$ cat src/rtl/fdiv16_seq.sv
// fdiv16_seq: sequential binary16 divider, result = x / y.
// Restoring radix-2 divider producing one quotient bit per clock, with 13 quotient
// bits followed by a single rounding cycle. Valid/ready handshakes sit on both the
// input and the output, and only one operation is in flight at a time.
// Subnormal operands are flushed to zero and raise no flag.
// Optional macro FDIV16_EARLY_OUT_EN: a divisor whose significand is exactly 1.0
// skips the DIV iterations and goes straight to ROUND.
module fdiv16_seq (
   input  logic        clk,
   input  logic        reset_n,
   input  logic        in_valid,
   output logic        in_ready,
   input  logic [15:0] x,
   input  logic [15:0] y,
   input  logic [1:0]  roundmode,
   output logic        out_valid,
   input  logic        out_ready,
   output logic [15:0] result,
   output logic [3:0]  flags
);

   typedef enum logic [1:0] {StIdle, StDiv, StRound, StDone} state_e;

   localparam logic [1:0] RmRz  = 2'b00;
   localparam logic [1:0] RmRne = 2'b01;
   localparam logic [1:0] RmRd  = 2'b10;
   localparam logic [1:0] RmRu  = 2'b11;

   state_e             state_q, state_d;
   logic [3:0]         cnt_q, cnt_d;
   logic [12:0]        quo_q, quo_d;
   logic [11:0]        rem_q, rem_d;
   logic [10:0]        dvs_q, dvs_d;
   logic               sign_q, sign_d;
   logic signed [6:0]  exp_q, exp_d;
   logic [1:0]         rm_q, rm_d;
   logic [15:0]        result_q, result_d;
   logic [3:0]         flags_q, flags_d;

   // Operand fields and classification
   logic [4:0] xe, ye;
   logic [9:0] xm, ym;
   logic       x_zero, x_inf, x_nan, y_zero, y_inf, y_nan, special, op_sign;
   logic [15:0] spec_res;
   logic [3:0]  spec_flags;
   logic signed [6:0] exp_init;

   assign xe       = x[14:10];
   assign xm       = x[9:0];
   assign ye       = y[14:10];
   assign ym       = y[9:0];
   assign x_zero   = (xe == 5'd0);
   assign y_zero   = (ye == 5'd0);
   assign x_inf    = (xe == 5'h1f) && (xm == 10'd0);
   assign y_inf    = (ye == 5'h1f) && (ym == 10'd0);
   assign x_nan    = (xe == 5'h1f) && (xm != 10'd0);
   assign y_nan    = (ye == 5'h1f) && (ym != 10'd0);
   assign special  = x_zero | x_inf | x_nan | y_zero | y_inf | y_nan;
   assign op_sign  = x[15] ^ y[15];
   // Modulo-128 arithmetic gives the correct two's-complement biased exponent
   assign exp_init = 7'(xe) - 7'(ye) + 7'd15;

   // Special-operand result, resolved in priority order at accept time
   always_comb begin
      spec_res   = {op_sign, 15'h0000};
      spec_flags = 4'b0000;
      if (x_nan || y_nan) begin
         spec_res = 16'h7e00;
      end else if ((x_zero && y_zero) || (x_inf && y_inf)) begin
         spec_res   = 16'h7e00;
         spec_flags = 4'b1000;
      end else if (y_zero) begin
         spec_res = {op_sign, 5'h1f, 10'h000};
      end else if (x_zero || y_inf) begin
         spec_res = {op_sign, 15'h0000};
      end else if (x_inf) begin
         spec_res = {op_sign, 5'h1f, 10'h000};
      end
   end

   // One restoring iteration: compare, conditionally subtract, shift
   logic        quo_bit;
   logic [11:0] rem_sub, rem_next;
   logic [12:0] quo_next;

   always_comb begin
      quo_bit  = (rem_q >= {1'b0, dvs_q});
      rem_sub  = quo_bit ? (rem_q - {1'b0, dvs_q}) : rem_q;
      rem_next = {rem_sub[10:0], 1'b0};
      quo_next = {quo_q[11:0], quo_bit};
   end

   // Normalise, round and detect overflow/underflow from the finished quotient
   logic [10:0]       sig;
   logic              guard, sticky, inc, inexact, inf_sel;
   logic [11:0]       sig_rnd;
   logic [9:0]        frac;
   logic signed [6:0] exp_adj, exp_fin;
   logic [15:0]       rnd_res;
   logic [3:0]        rnd_flags;

   always_comb begin
      if (quo_q[12]) begin
         sig     = quo_q[12:2];
         guard   = quo_q[1];
         sticky  = quo_q[0] | (|rem_q);
         exp_adj = exp_q;
      end else begin
         sig     = quo_q[11:1];
         guard   = quo_q[0];
         sticky  = |rem_q;
         exp_adj = exp_q - 7'sd1;
      end
      inexact = guard | sticky;
      unique case (rm_q)
         RmRne:   inc = guard & (sticky | sig[0]);
         RmRu:    inc = inexact & ~sign_q;
         RmRd:    inc = inexact & sign_q;
         default: inc = 1'b0;
      endcase
      sig_rnd = {1'b0, sig} + {11'd0, inc};
      if (sig_rnd[11]) begin
         exp_fin = exp_adj + 7'sd1;
         frac    = 10'd0;
      end else begin
         exp_fin = exp_adj;
         frac    = sig_rnd[9:0];
      end
      inf_sel = (rm_q == RmRne) || ((rm_q == RmRu) && !sign_q) || ((rm_q == RmRd) && sign_q);
      if (exp_fin >= 7'sd31) begin
         rnd_res   = inf_sel ? {sign_q, 5'h1f, 10'h000} : {sign_q, 15'h7bff};
         rnd_flags = 4'b0101;
      end else if (exp_fin <= 7'sd0) begin
         rnd_res   = {sign_q, 15'h0000};
         rnd_flags = 4'b0011;
      end else begin
         rnd_res   = {sign_q, exp_fin[4:0], frac};
         rnd_flags = {3'b000, inexact};
      end
   end

   // Next-state and datapath update
   always_comb begin
      state_d  = state_q;
      cnt_d    = cnt_q;
      quo_d    = quo_q;
      rem_d    = rem_q;
      dvs_d    = dvs_q;
      sign_d   = sign_q;
      exp_d    = exp_q;
      rm_d     = rm_q;
      result_d = result_q;
      flags_d  = flags_q;
      unique case (state_q)
         StIdle: begin
            if (in_valid) begin
               sign_d = op_sign;
               rm_d   = roundmode;
               if (special) begin
                  result_d = spec_res;
                  flags_d  = spec_flags;
                  state_d  = StDone;
               end else begin
                  exp_d   = exp_init;
                  rem_d   = {2'b01, xm};
                  dvs_d   = {1'b1, ym};
                  quo_d   = 13'd0;
                  cnt_d   = 4'd0;
                  state_d = StDiv;
`ifdef FDIV16_EARLY_OUT_EN
                  // Divisor of exactly 1.0: the quotient is the dividend significand
                  if (ym == 10'd0) begin
                     quo_d   = {1'b1, xm, 2'b00};
                     rem_d   = 12'd0;
                     state_d = StRound;
                  end
`endif
               end
            end
         end
         StDiv: begin
            quo_d = quo_next;
            rem_d = rem_next;
            cnt_d = cnt_q + 4'd1;
            if (cnt_q == 4'd12) state_d = StRound;
         end
         StRound: begin
            result_d = rnd_res;
            flags_d  = rnd_flags;
            state_d  = StDone;
         end
         StDone: begin
            if (out_ready) state_d = StIdle;
         end
         default: state_d = StIdle;
      endcase
   end

   // State and datapath registers, asynchronously cleared
   always_ff @(posedge clk or negedge reset_n) begin
      if (!reset_n) begin
         state_q  <= StIdle;
         cnt_q    <= 4'd0;
         quo_q    <= 13'd0;
         rem_q    <= 12'd0;
         dvs_q    <= 11'd0;
         sign_q   <= 1'b0;
         exp_q    <= 7'sd0;
         rm_q     <= 2'b00;
         result_q <= 16'h0000;
         flags_q  <= 4'b0000;
      end else begin
         state_q  <= state_d;
         cnt_q    <= cnt_d;
         quo_q    <= quo_d;
         rem_q    <= rem_d;
         dvs_q    <= dvs_d;
         sign_q   <= sign_d;
         exp_q    <= exp_d;
         rm_q     <= rm_d;
         result_q <= result_d;
         flags_q  <= flags_d;
      end
   end

   assign in_ready  = (state_q == StIdle);
   assign out_valid = (state_q == StDone);
   assign result    = result_q;
   assign flags     = flags_q;

endmodule

$ cat config.mk
export PLATFORM = ihp-sg13g2
export DESIGN_NAME = fdiv16_seq
export DESIGN_NICKNAME = d
export VERILOG_FILES = /design/src/rtl/fdiv16_seq.sv
export SDC_FILE = /design/constraint.sdc
export NUM_CORES = 1
export LEC_CHECK = 0
export BUFFER_PORTS_ARGS = -buffer_cell sg13g2_buf_2
export CORE_ASPECT_RATIO = 0.75
export CORE_UTILIZATION = 25
export CTS_CLUSTER_SIZE = 5
export DETAILED_ROUTE_END_ITERATION = 8
export SYNTH_ARGS = -nofsm -noshare
export SYNTH_HDL_FRONTEND = slang
export SYNTH_SLANG_ARGS = --single-unit
$ cat constraint.sdc
create_clock -name clk -period 1.75 [get_ports clk]
set_input_delay 0.35 -clock clk [delete_from_list [all_inputs] [get_ports clk]]
set_output_delay 0.35 -clock clk [all_outputs]
set_load 0.1 [all_outputs]
==> results.toml, run 1 <==
[status]
status = "complete, but fails checks"
failed_checks = "fanout limit, setup timing"

[timing]
rsz0062_at_grt = "yes"
holdWs_ps = 258
post-route-period-util_pct = 110
setup_viol = 19
fmax_ghz = 0.519
drv_slew = 0
clock_skew_ps = 4.69
drv_fanout = 1
worst_slack_ps = -175
finalHoldViolCount = 0
setup_tns_ps = -2530
tightest_slew_ps = 298
min_period_ps = 1930
slew_headroom_pct = 88.1

[routing]
wl_metal2_mm = 9.56
wl_metal3_mm = 8.77
metal4_length_um = 553
dr.pass1.iters = 5
ant_nets = 0
drc = 0
viasPerCell = 6.04
vias = 4503
drt-initial-drc-count = 191
wl_per_cell_um = 25.3
drt_wl_total_mm = 18.9

[yosys]
post-synth-top-count-cell = "dfrbpq_1"
synth_ff_type = "dfrbpq_1"
ys_ff_latch = 72
seq_area_frac_synth_pct = 41.2
yosys.area.top_type_share_pct = 41.2
synth_comb_area_leader = "simple AND/OR/NAND/NOR gates"
yosys-top-cells-count = "72 x dfrbpq_1, 55 x o21ai_1, 45 x nand2_1"
synth_area_um2 = 8550
syn_inst = 570
ys_types = 34
synth_xor_area_share_pct = 7.81
synth_simple_gate_area_share_pct = 21.8
synth_area_leaders = "dfrbpq_1 41%, mux2_1 7.0%, xnor2_1 5.9%"
synth_top_cell_by_area = "dfrbpq_1"
avgSynthCellArea_um2 = 15.0
synthMuxAreaShare_pct = 7.00
synth_fp_nets = 608
yosys_warnings = 1
synth_compound_area_share_pct = 15.8

[clocking]
clkLatencyLatePin_ps = 290
cts_max_level = 4
clk_pin_slew_ps = 30
cts_made_buffers = 17
clock_path_buffers = 2
cts_num_sinks = 72
tritoncts = "built"
root_buffer = "buf_8"
cts_hold_buf = 0

[setup_path]
required_ps = 1910
worst_ep_arrival_time_ps = 2090
critPathBufInv = 3
worst_setup_path_start_kind = "flop"
cpPeakStageDelay_ps = 210
critPathKind = "flop to flop"
critical_path.max_fanout = 8
cp_cell_sequence = "mux2_1 > nand4_1 > buf_1 > nor4_2 > nand3_1 > buf_2 > a21o_1 > o21ai_1 > a21oi_2 > nor4_2 > buf_8 > a21oi_1 > o21ai_1"
cp_slowest_cell = "dfrbpq_2"
endpoint_kind = "flop"
cp_top_family = "simple AND/OR/NAND/NOR gates"

[run]
max_cap_viol_count = 0

[final_layout]
fin_cells = 746
area_growth_pct = 26.6
nNetsFinal = 778
fillers = 2251
drive_above_1_share_pct = 19.4
antennaDiodeCount = 0

[placed_design]
post-dp-hpwl_mm = 14.7
dp.cells = 706
place.gp.congestion = 0.492
io_buffers = 59

[floorplan]
fp.dieH_um = 195
std_cell_rows = 42
dieArea_um2 = 48500
ios = 60
die_x_um = 249
n_tap_cell = 0
start_util_pct = 25.3
core_region_area_um2 = 33800

[grt]
grt_pass1_vias = 4819
antenna_found_initial = 0
grt_usage_pct = 5.28
grt_pass1_wl_mm = 30.0
grt_overflow = 0
grt_max_degree = 17

[power]
vdd_drop_max_mv = 12.9
p_leak_nw = 1500
p_per_area_nw_per_um2 = 929
finalPower_mw = 10.1

[min_path]
hold_class = "input pin to flop"
## sequential cells by signal (all words and copies together) (netlist names)
register	cells
sign_q	1
state_q	2
rm_q	2
quo_q	13
flags	4
exp_q	7
rem_q	12
result	16
dvs_q	11
cnt_q	4
## cells in the final DEF, fill, tap and decap left out, drive strengths merged
cell type  Yosys  layout
a21o          14      14
a21oi         43      43
a221oi         6       6
a22oi         18      18
and2           7       7
and3           1       1
and4           3       3
buf           37     205
dfrbpq        72      72
inv           39      47
mux2          33      33
nand2         46      46
nand2b        16      16
nand3         23      23
nand3b         3       3
nand4          6       6
nor2          37      37
nor2b         17      17
nor3          22      22
nor4          18      18
o21ai         55      55
or2            6       6
or3            1       1
or4            1       1
xnor2         35      35
xor2          11      11
## logic make-up after synthesis
group | Yosys count
and+or+nand+nor | 207
AOI/OAI and AO/OA | 136
buffers and inverters | 76
DFF | 72
xor gates and xnor gates | 46
muxes | 33
## power breakdown
part           internal (mW)  switching (mW)
combinational           1.85            2.62
clock                   1.38           0.593
sequential              3.26           0.364
## timing repair
item,in CTS,in global routing
setup endpoints to repair,26,30
setup buffers,7,10
gates resized for setup,10,38
pin swaps,14,29
## layout make-up
class | count | area (um^2) | share of cell area (%)
multi-input combinational | 422 | 4660 | 43.0
sequential | 72 | 3530 | 32.6
timing repair buffer | 188 | 1630 | 15.0
clock buffer | 17 | 749 | 6.92
inverter | 39 | 212 | 1.96
clock inverter | 8 | 43.5 | 0.402
## layer usage
metal | track usage, % | part of all wire (%) | up-vias
Metal3 | 9.01 | 46 | 79
Metal4 | 0 | 2.9 | 3
Metal2 | 12.4 | 51 | 2043
Metal1 | - | - | 2378
Metal5 | 0 | 0.016 | -
## per-stage QoR
| step | setup slack, ps | instance area [um^2] | util (%) |
|---|---|---|---|
| 2_1_floorplan | -122 | 8610 | - |
| 3_3_place_gp | -99.1 | 9710 | 28.7 |
| 3_5_place_dp | -219 | 9710 | 28.7 |
| 4_1_cts | -161 | 10600 | 31.2 |
| 5_1_grt | -305 | 10800 | 32.0 |
| 6_report | -175 | 10800 | 32.0 |
## path summary, 6_finish.rpt
path	start	to	slack [ps]	cells after the start
max in group asynchronous	reset_n	result[9]$_DFFE_PN0P_	950	3
worst max-delay path	quo_q[12]$_DFFE_PN0P_	result[5]$_DFFE_PN0P_	-180	13
min in group asynchronous	reset_n	dvs_q[1]$_DFFE_PN0P_	280	1
worst max register to register	quo_q[12]$_DFFE_PN0P_	result[5]$_DFFE_PN0P_	-180	13
worst min-delay path	y[9]	dvs_q[9]$_DFFE_PN0P_	260	2
worst min register to register	flags[1]$_DFFE_PN0P_	flags[1]$_DFFE_PN0P_	300	2
No activity file was read; power rests on OpenSTA's default activity.
==> run 2: changes to the inputs <==
--- a/config.mk
+++ b/config.mk
@@ -7,9 +7,10 @@
 export LEC_CHECK = 0
 export BUFFER_PORTS_ARGS = -buffer_cell sg13g2_buf_2
 export CORE_ASPECT_RATIO = 0.75
-export CORE_UTILIZATION = 25
+export CORE_UTILIZATION = 50
 export CTS_CLUSTER_SIZE = 5
 export DETAILED_ROUTE_END_ITERATION = 8
+export PLACE_DENSITY = 0.74
 export SYNTH_ARGS = -nofsm -noshare
 export SYNTH_HDL_FRONTEND = slang
 export SYNTH_SLANG_ARGS = --single-unit
==> run 2 against run 1 <==
  * The flow still finishes with violations (fanout limit, setup timing)
  * Flip-flop and latch count unchanged
  * Sequential power about the same
  * Clock-buffer cell count unchanged
  * Sequential share of layout area down 0.24 points
  * Cell count up 1.1%
  * Worst hold slack worse by 13 ps
  * Highest routed layer is now Metal4
  * Fmax down 5.3%
  * First-iteration DRC count up 86%
  * Total power up 1.6%
  * Critical path depth up 1
  * Clock skew up 9.3 ps
  * Clock power about the same
==> results.toml, run 2 (synthesis gave the netlist of run 1 again) <==
[power]
p_leak_nw = 430
vdd_drop_max_mv = 22.8
finalPower_mw = 10.2
p_seq_share_pct = 35.7
p_clk_share_pct = 19.3
swShare_pct = 36.0
intPower_mw = 6.54
power.switching_mw = 3.68
pwr-share-comb_pct = 45.0
p_per_area_nw_per_um2 = 937

[floorplan]
core_region_area_um2 = 16500
fp.dieH_um = 148
n_tap_cell = 0
start_util_pct = 51.8
die_x_um = 186
std_cell_rows = 29
ios = 60
dieArea_um2 = 27600

[final_layout]
layout_common_cells = "111 x buf_1, 73 x buf_2, 68 x dfrbpq_1"
final_area_um2 = 10900
layout_commonest_cell = "buf_1"
antennaDiodeCount = 0
largest_reg_flops = 16
nNetsFinal = 786
area_growth_pct = 27.6
drive_above_1_share_pct = 18.7
fin_cells = 754

[placed_design]
io_buffers = 59
dp.cells = 705
post-dp-hpwl_mm = 14.2
place.gp.congestion = 0.546
postPlaceCellArea_um2 = 9650

[grt]
grt_usage_pct = 9.40
antenna_found_initial = 0
grt_overflow = 0
grt_pass1_wl_mm = 30.0
grt_pass1_vias = 4711
grt_max_degree = 17

[timing]
drv_slew = 0
drv_fanout = 1
post-route-period-util_pct = 116
min_period_ps = 2030
rsz0062_at_grt = "yes"
clock_skew_ps = 14.0
tightest_slew_ps = 335
slew_headroom_pct = 86.6
fmax_ghz = 0.492
finalHoldViolCount = 0
setup_viol = 25
worst_slack_ps = -282

[setup_path]
critPathKind = "flop to flop"
endpoint_kind = "flop"
worst_setup_path_start_kind = "flop"
critical_path.max_fanout = 8
worst_ep_arrival_time_ps = 2200
cp_slowest_cell = "nor4_2"
crit_top_cell = "nor4_2"
required_ps = 1920
cpPeakStageDelay_ps = 200
cp_cell_sequence = "buf_2 > mux2_1 > nand4_1 > buf_4 > nor4_2 > nand3_1 > nor4_2 > a22oi_1 > xnor2_1 > buf_1 > nor4_2 > buf_8 > a21oi_1 > o21ai_1"

[clocking]
root_buffer = "buf_8"
cts_max_level = 4
clkLatencyLatePin_ps = 300
clock_path_buffers = 2
tritoncts = "built"
clk_pin_slew_ps = 30
cts_num_sinks = 72
cts_made_buffers = 17

[status]
failed_checks = "fanout limit, setup timing"
status = "complete, but fails checks"

[routing]
drt_wl_total_mm = 19.4
drt-initial-drc-count = 356
drc = 0
vias = 4749
dr.pass1.iters = 6
ant_nets = 0
wl_per_cell_um = 25.8
viasPerCell = 6.30

[run]
max_cap_viol_count = 0

[min_path]
hold_class = "input pin to flop"
run 2: changes by cell type in the layout (fill, tap and decap cells not counted), moves of 2 or more:
cell,delta
a21oi_1,+5
buf_1,+10
buf_8,+2
a21oi_2,-5
buf_2,-6
buf_4,+2
nor3_2,+2
nor3_1,-2
run 2: cell type report:
class                   instances  area [um^2]
multi-input cells             422         4650
clock inverters                 8         43.5
fillers                       812         5610
repair buffers                196         1720
inverters                      39          212
clock buffers                  17          749
flip-flops and latches         72         3530
run 2: worst max-delay path: cells and delay by family, from the launching register on:
kind                      cells  cell delay, ps
DFF                           1             190
xor gates and xnor gates      1             140
AOI/OAI and AO/OA             3             220
buffers and inverters         4             430
and+or+nand+nor               5             800
muxes                         1             140
run 2: worst paths after layout:
path                                     endpoint  slack [ps]  cells past startpoint              startpoint
setup / recovery            result[4]$_DFFE_PN0P_        -280                     14   quo_q[12]$_DFFE_PN0P_
hold / removal                rm_q[1]$_DFFE_PN0P_         250                      2            roundmode[1]
setup reg to reg            result[4]$_DFFE_PN0P_        -280                     14   quo_q[12]$_DFFE_PN0P_
hold reg to reg            result[13]$_DFFE_PN0P_         300                      2  result[13]$_DFFE_PN0P_
max in group asynchronous    flags[3]$_DFFE_PN0P_        1020                      3                 reset_n
min in group asynchronous    dvs_q[6]$_DFFE_PN0P_         270                      1                 reset_n
run 2: per-stage QoR:
stage / TNS (ps) / hold slack [ps] / util [%] / setup slack, ps
final: -4750 / 245 / 66.1 / -282
after global routing: -7710 / 220 / 66.1 / -387
after CTS: -2530 / 231 / 65.1 / -182
after detailed placement: -4870 / 289 / 58.4 / -292
after global placement: -1810 / 280 / 58.4 / -133
after floorplan: -1100 / 278 / - / -122
run 2: repair_timing:
action                     4_1_cts  5_1_grt
hold buffers                     0        0
pin swaps                       31       35
setup buffers                   16       15
resized for setup               38       12
setup endpoints to repair       28       29
run 2: per-layer routing:
layer | global-route usage (%) | wire length (um) | vias to the layer above
Metal4 | 0.0811 | 822 | 0
Metal1 | - | - | 2392
Metal3 | 14.5 | 8210 | 143
Metal2 | 24.0 | 10400 | 2214
Metal5 | 0 | 0 | -
run 2: power groups by stage:
stage               combinational [mW]  clock (mW)  sequential, mW
detailed placement                4.04           0            3.63
global route                      4.97        2.06            3.71
floorplan                         2.49           0            4.14
CTS                               4.33        1.98            3.63
global placement                  3.90           0            3.62
finish                            4.60        1.97            3.65
==> run 3: changes to the inputs <==
--- a/config.mk
+++ b/config.mk
@@ -10,7 +10,7 @@
 export CORE_UTILIZATION = 50
 export CTS_CLUSTER_SIZE = 5
 export DETAILED_ROUTE_END_ITERATION = 8
-export PLACE_DENSITY = 0.74
+export PLACE_DENSITY = 0.71
 export SYNTH_ARGS = -nofsm -noshare
 export SYNTH_HDL_FRONTEND = slang
 export SYNTH_SLANG_ARGS = --single-unit
==> constraint.sdc (replaced) <==
create_clock -name clk -period 1.9 [get_ports clk]
set_input_delay 0.38 -clock clk [delete_from_list [all_inputs] [get_ports clk]]
set_output_delay 0.38 -clock clk [all_outputs]
set_load 0.1 [all_outputs]
==> run 3 against run 2 <==
  * The flow still finishes with violations (fanout limit, setup timing)
  * Core utilization fell by 3.0 points
  * Routed wire length is 8.1% lower
  * Fmax is 0.22% higher
  * Die area unchanged
  * Non-clock buffer count fell by 39
  * Via count down 4.1%
  * Combinational power shrank 17%
  * Critical path depth down 1
  * Clock-buffer cell count is the same
  * Global-route usage decreased by 0.62 points
  * Sequential share of layout area increased by 1.5 points
==> results.toml, run 3 (synthesis gave the netlist of run 1 again) <==
[routing]
wl_per_cell_um = 25.0
metal4_length_um = 737
wl_metal2_mm = 9.08
viasPerCell = 6.37
ant_nets = 0
drt_wl_total_mm = 17.9
dr.pass1.iters = 4
vias = 4552
wl_metal3_mm = 8.04
drc = 0
drt-initial-drc-count = 338

[run]
max_cap_viol_count = 0

[clocking]
clock_path_buffers = 2
cts_num_sinks = 72
clk_pin_slew_ps = 30
clkLatencyLatePin_ps = 300
tritoncts = "built"
cts_made_buffers = 17
cts_hold_buf = 0
root_buffer = "buf_8"
cts_max_level = 4

[timing]
drv_slew = 0
min_period_ps = 2030
setup_tns_ps = -1800
setup_viol = 18
slew_headroom_pct = 86.1
rsz0062_at_grt = "yes"
clock_skew_ps = 9.70
finalHoldViolCount = 0
drv_fanout = 1
worst_slack_ps = -128
tightest_slew_ps = 348
fmax_ghz = 0.493
post-route-period-util_pct = 107

[final_layout]
area_growth_pct = 21.8
fin_util_pct = 63.1
largest_reg_flops = 16
layout_commonest_cell = "buf_1"
drive_above_1_share_pct = 15.9
fin_cells = 715
nNetsFinal = 747
layout_common_cells = "82 x buf_1, 71 x buf_2, 69 x dfrbpq_1"
final_area_um2 = 10400
antennaDiodeCount = 0

[floorplan]
dieArea_um2 = 27600
core_region_area_um2 = 16500
die_x_um = 186
start_util_pct = 51.8
fp.dieH_um = 148
ios = 60
std_cell_rows = 29
n_tap_cell = 0

[grt]
antenna_found_initial = 0
grt_pass1_vias = 4576
grt_max_degree = 17
grt_usage_pct = 8.78
grt_overflow = 0
grt_pass1_wl_mm = 28.3

[placed_design]
dp.cells = 672
post-dp-hpwl_mm = 13.7
place.gp.congestion = 0.535
io_buffers = 59
postPlaceCellArea_um2 = 9370

[setup_path]
worst_setup_path_start_kind = "flop"
timing.rr.start = "quo_q[12]$_DFFE_PN0P_"
crit_start = "quo_q[12]$_DFFE_PN0P_"
cpPeakStageDelay_ps = 230
worst_ep_arrival_time_ps = 2190
required_ps = 2070
endpoint_kind = "flop"
critical_path.max_fanout = 8
cp_slowest_cell = "a221oi_1"
critPathKind = "flop to flop"
cp_cell_sequence = "mux2_1 > nand3b_1 > a221oi_1 > buf_1 > nand3_1 > buf_1 > a21o_1 > o21ai_1 > a21oi_2 > nor4_2 > buf_2 > a21oi_1 > o21ai_1"

[min_path]
hold_class = "input pin to flop"
min_from = "roundmode[1]"

[power]
vdd_drop_max_mv = 12.7
finalPower_mw = 8.99
p_leak_nw = 450
p_per_area_nw_per_um2 = 863

[status]
failed_checks = "fanout limit, setup timing"
status = "complete, but fails checks"
-- run 3: repair_timing --
item,in CTS,in global routing
gates resized for setup,5,19
setup endpoints to repair,16,29
pin swaps,6,26
setup buffers,6,12
-- run 3: where the power goes --
part	internal [mW]	switching, mW
combinational	1.51	2.29
sequential	3.00	0.379
clock	1.27	0.543
-- run 3: metrics by stage --
step	worst slack (ps)	hold WS (ps)
after floorplan	0.0515	278
after global placement	-4.04	281
after detailed placement	-86.6	282
after CTS	2.22	259
after global routing	-239	253
final	-128	275
-- run 3: layer usage --
metal   track usage [%]  vias up  share of wire, %
Metal2             20.7     2078                51
Metal4           0.0973        0               4.1
Metal1                -     2320                 -
Metal5                0        -                 0
Metal3             14.8      154                45
-- run 3: path summary, 6_finish.rpt --
check | slack, ps | endpoint | cells past startpoint
setup reg to reg | -130 | result[2]$_DFFE_PN0P_ | 13
min in group asynchronous | 360 | exp_q[6]$_DFFE_PN0P_ | 1
max in group asynchronous | 1060 | quo_q[2]$_DFFE_PN0P_ | 3
hold / removal | 270 | rm_q[1]$_DFFE_PN0P_ | 2
hold reg to reg | 290 | flags[1]$_DFFE_PN0P_ | 2
setup / recovery | -130 | result[2]$_DFFE_PN0P_ | 13
-- run 3: critical path: cells and delay by family (launching register included) --
kind / cells / cell delay [ps]
AOI/OAI and AO/OA: 6 / 710
buffers and inverters: 3 / 420
DFF: 1 / 210
muxes: 1 / 160
and+or+nand+nor: 3 / 410
-- run 3: final cells by class --
type | count | area, um^2
Fill cell | 849 | 6100
Multi-Input combinational cell | 422 | 4560
Sequential cell | 72 | 3530
Timing Repair Buffer | 157 | 1320
Clock buffer | 17 | 749
Inverter | 39 | 212
Clock inverter | 8 | 43.5
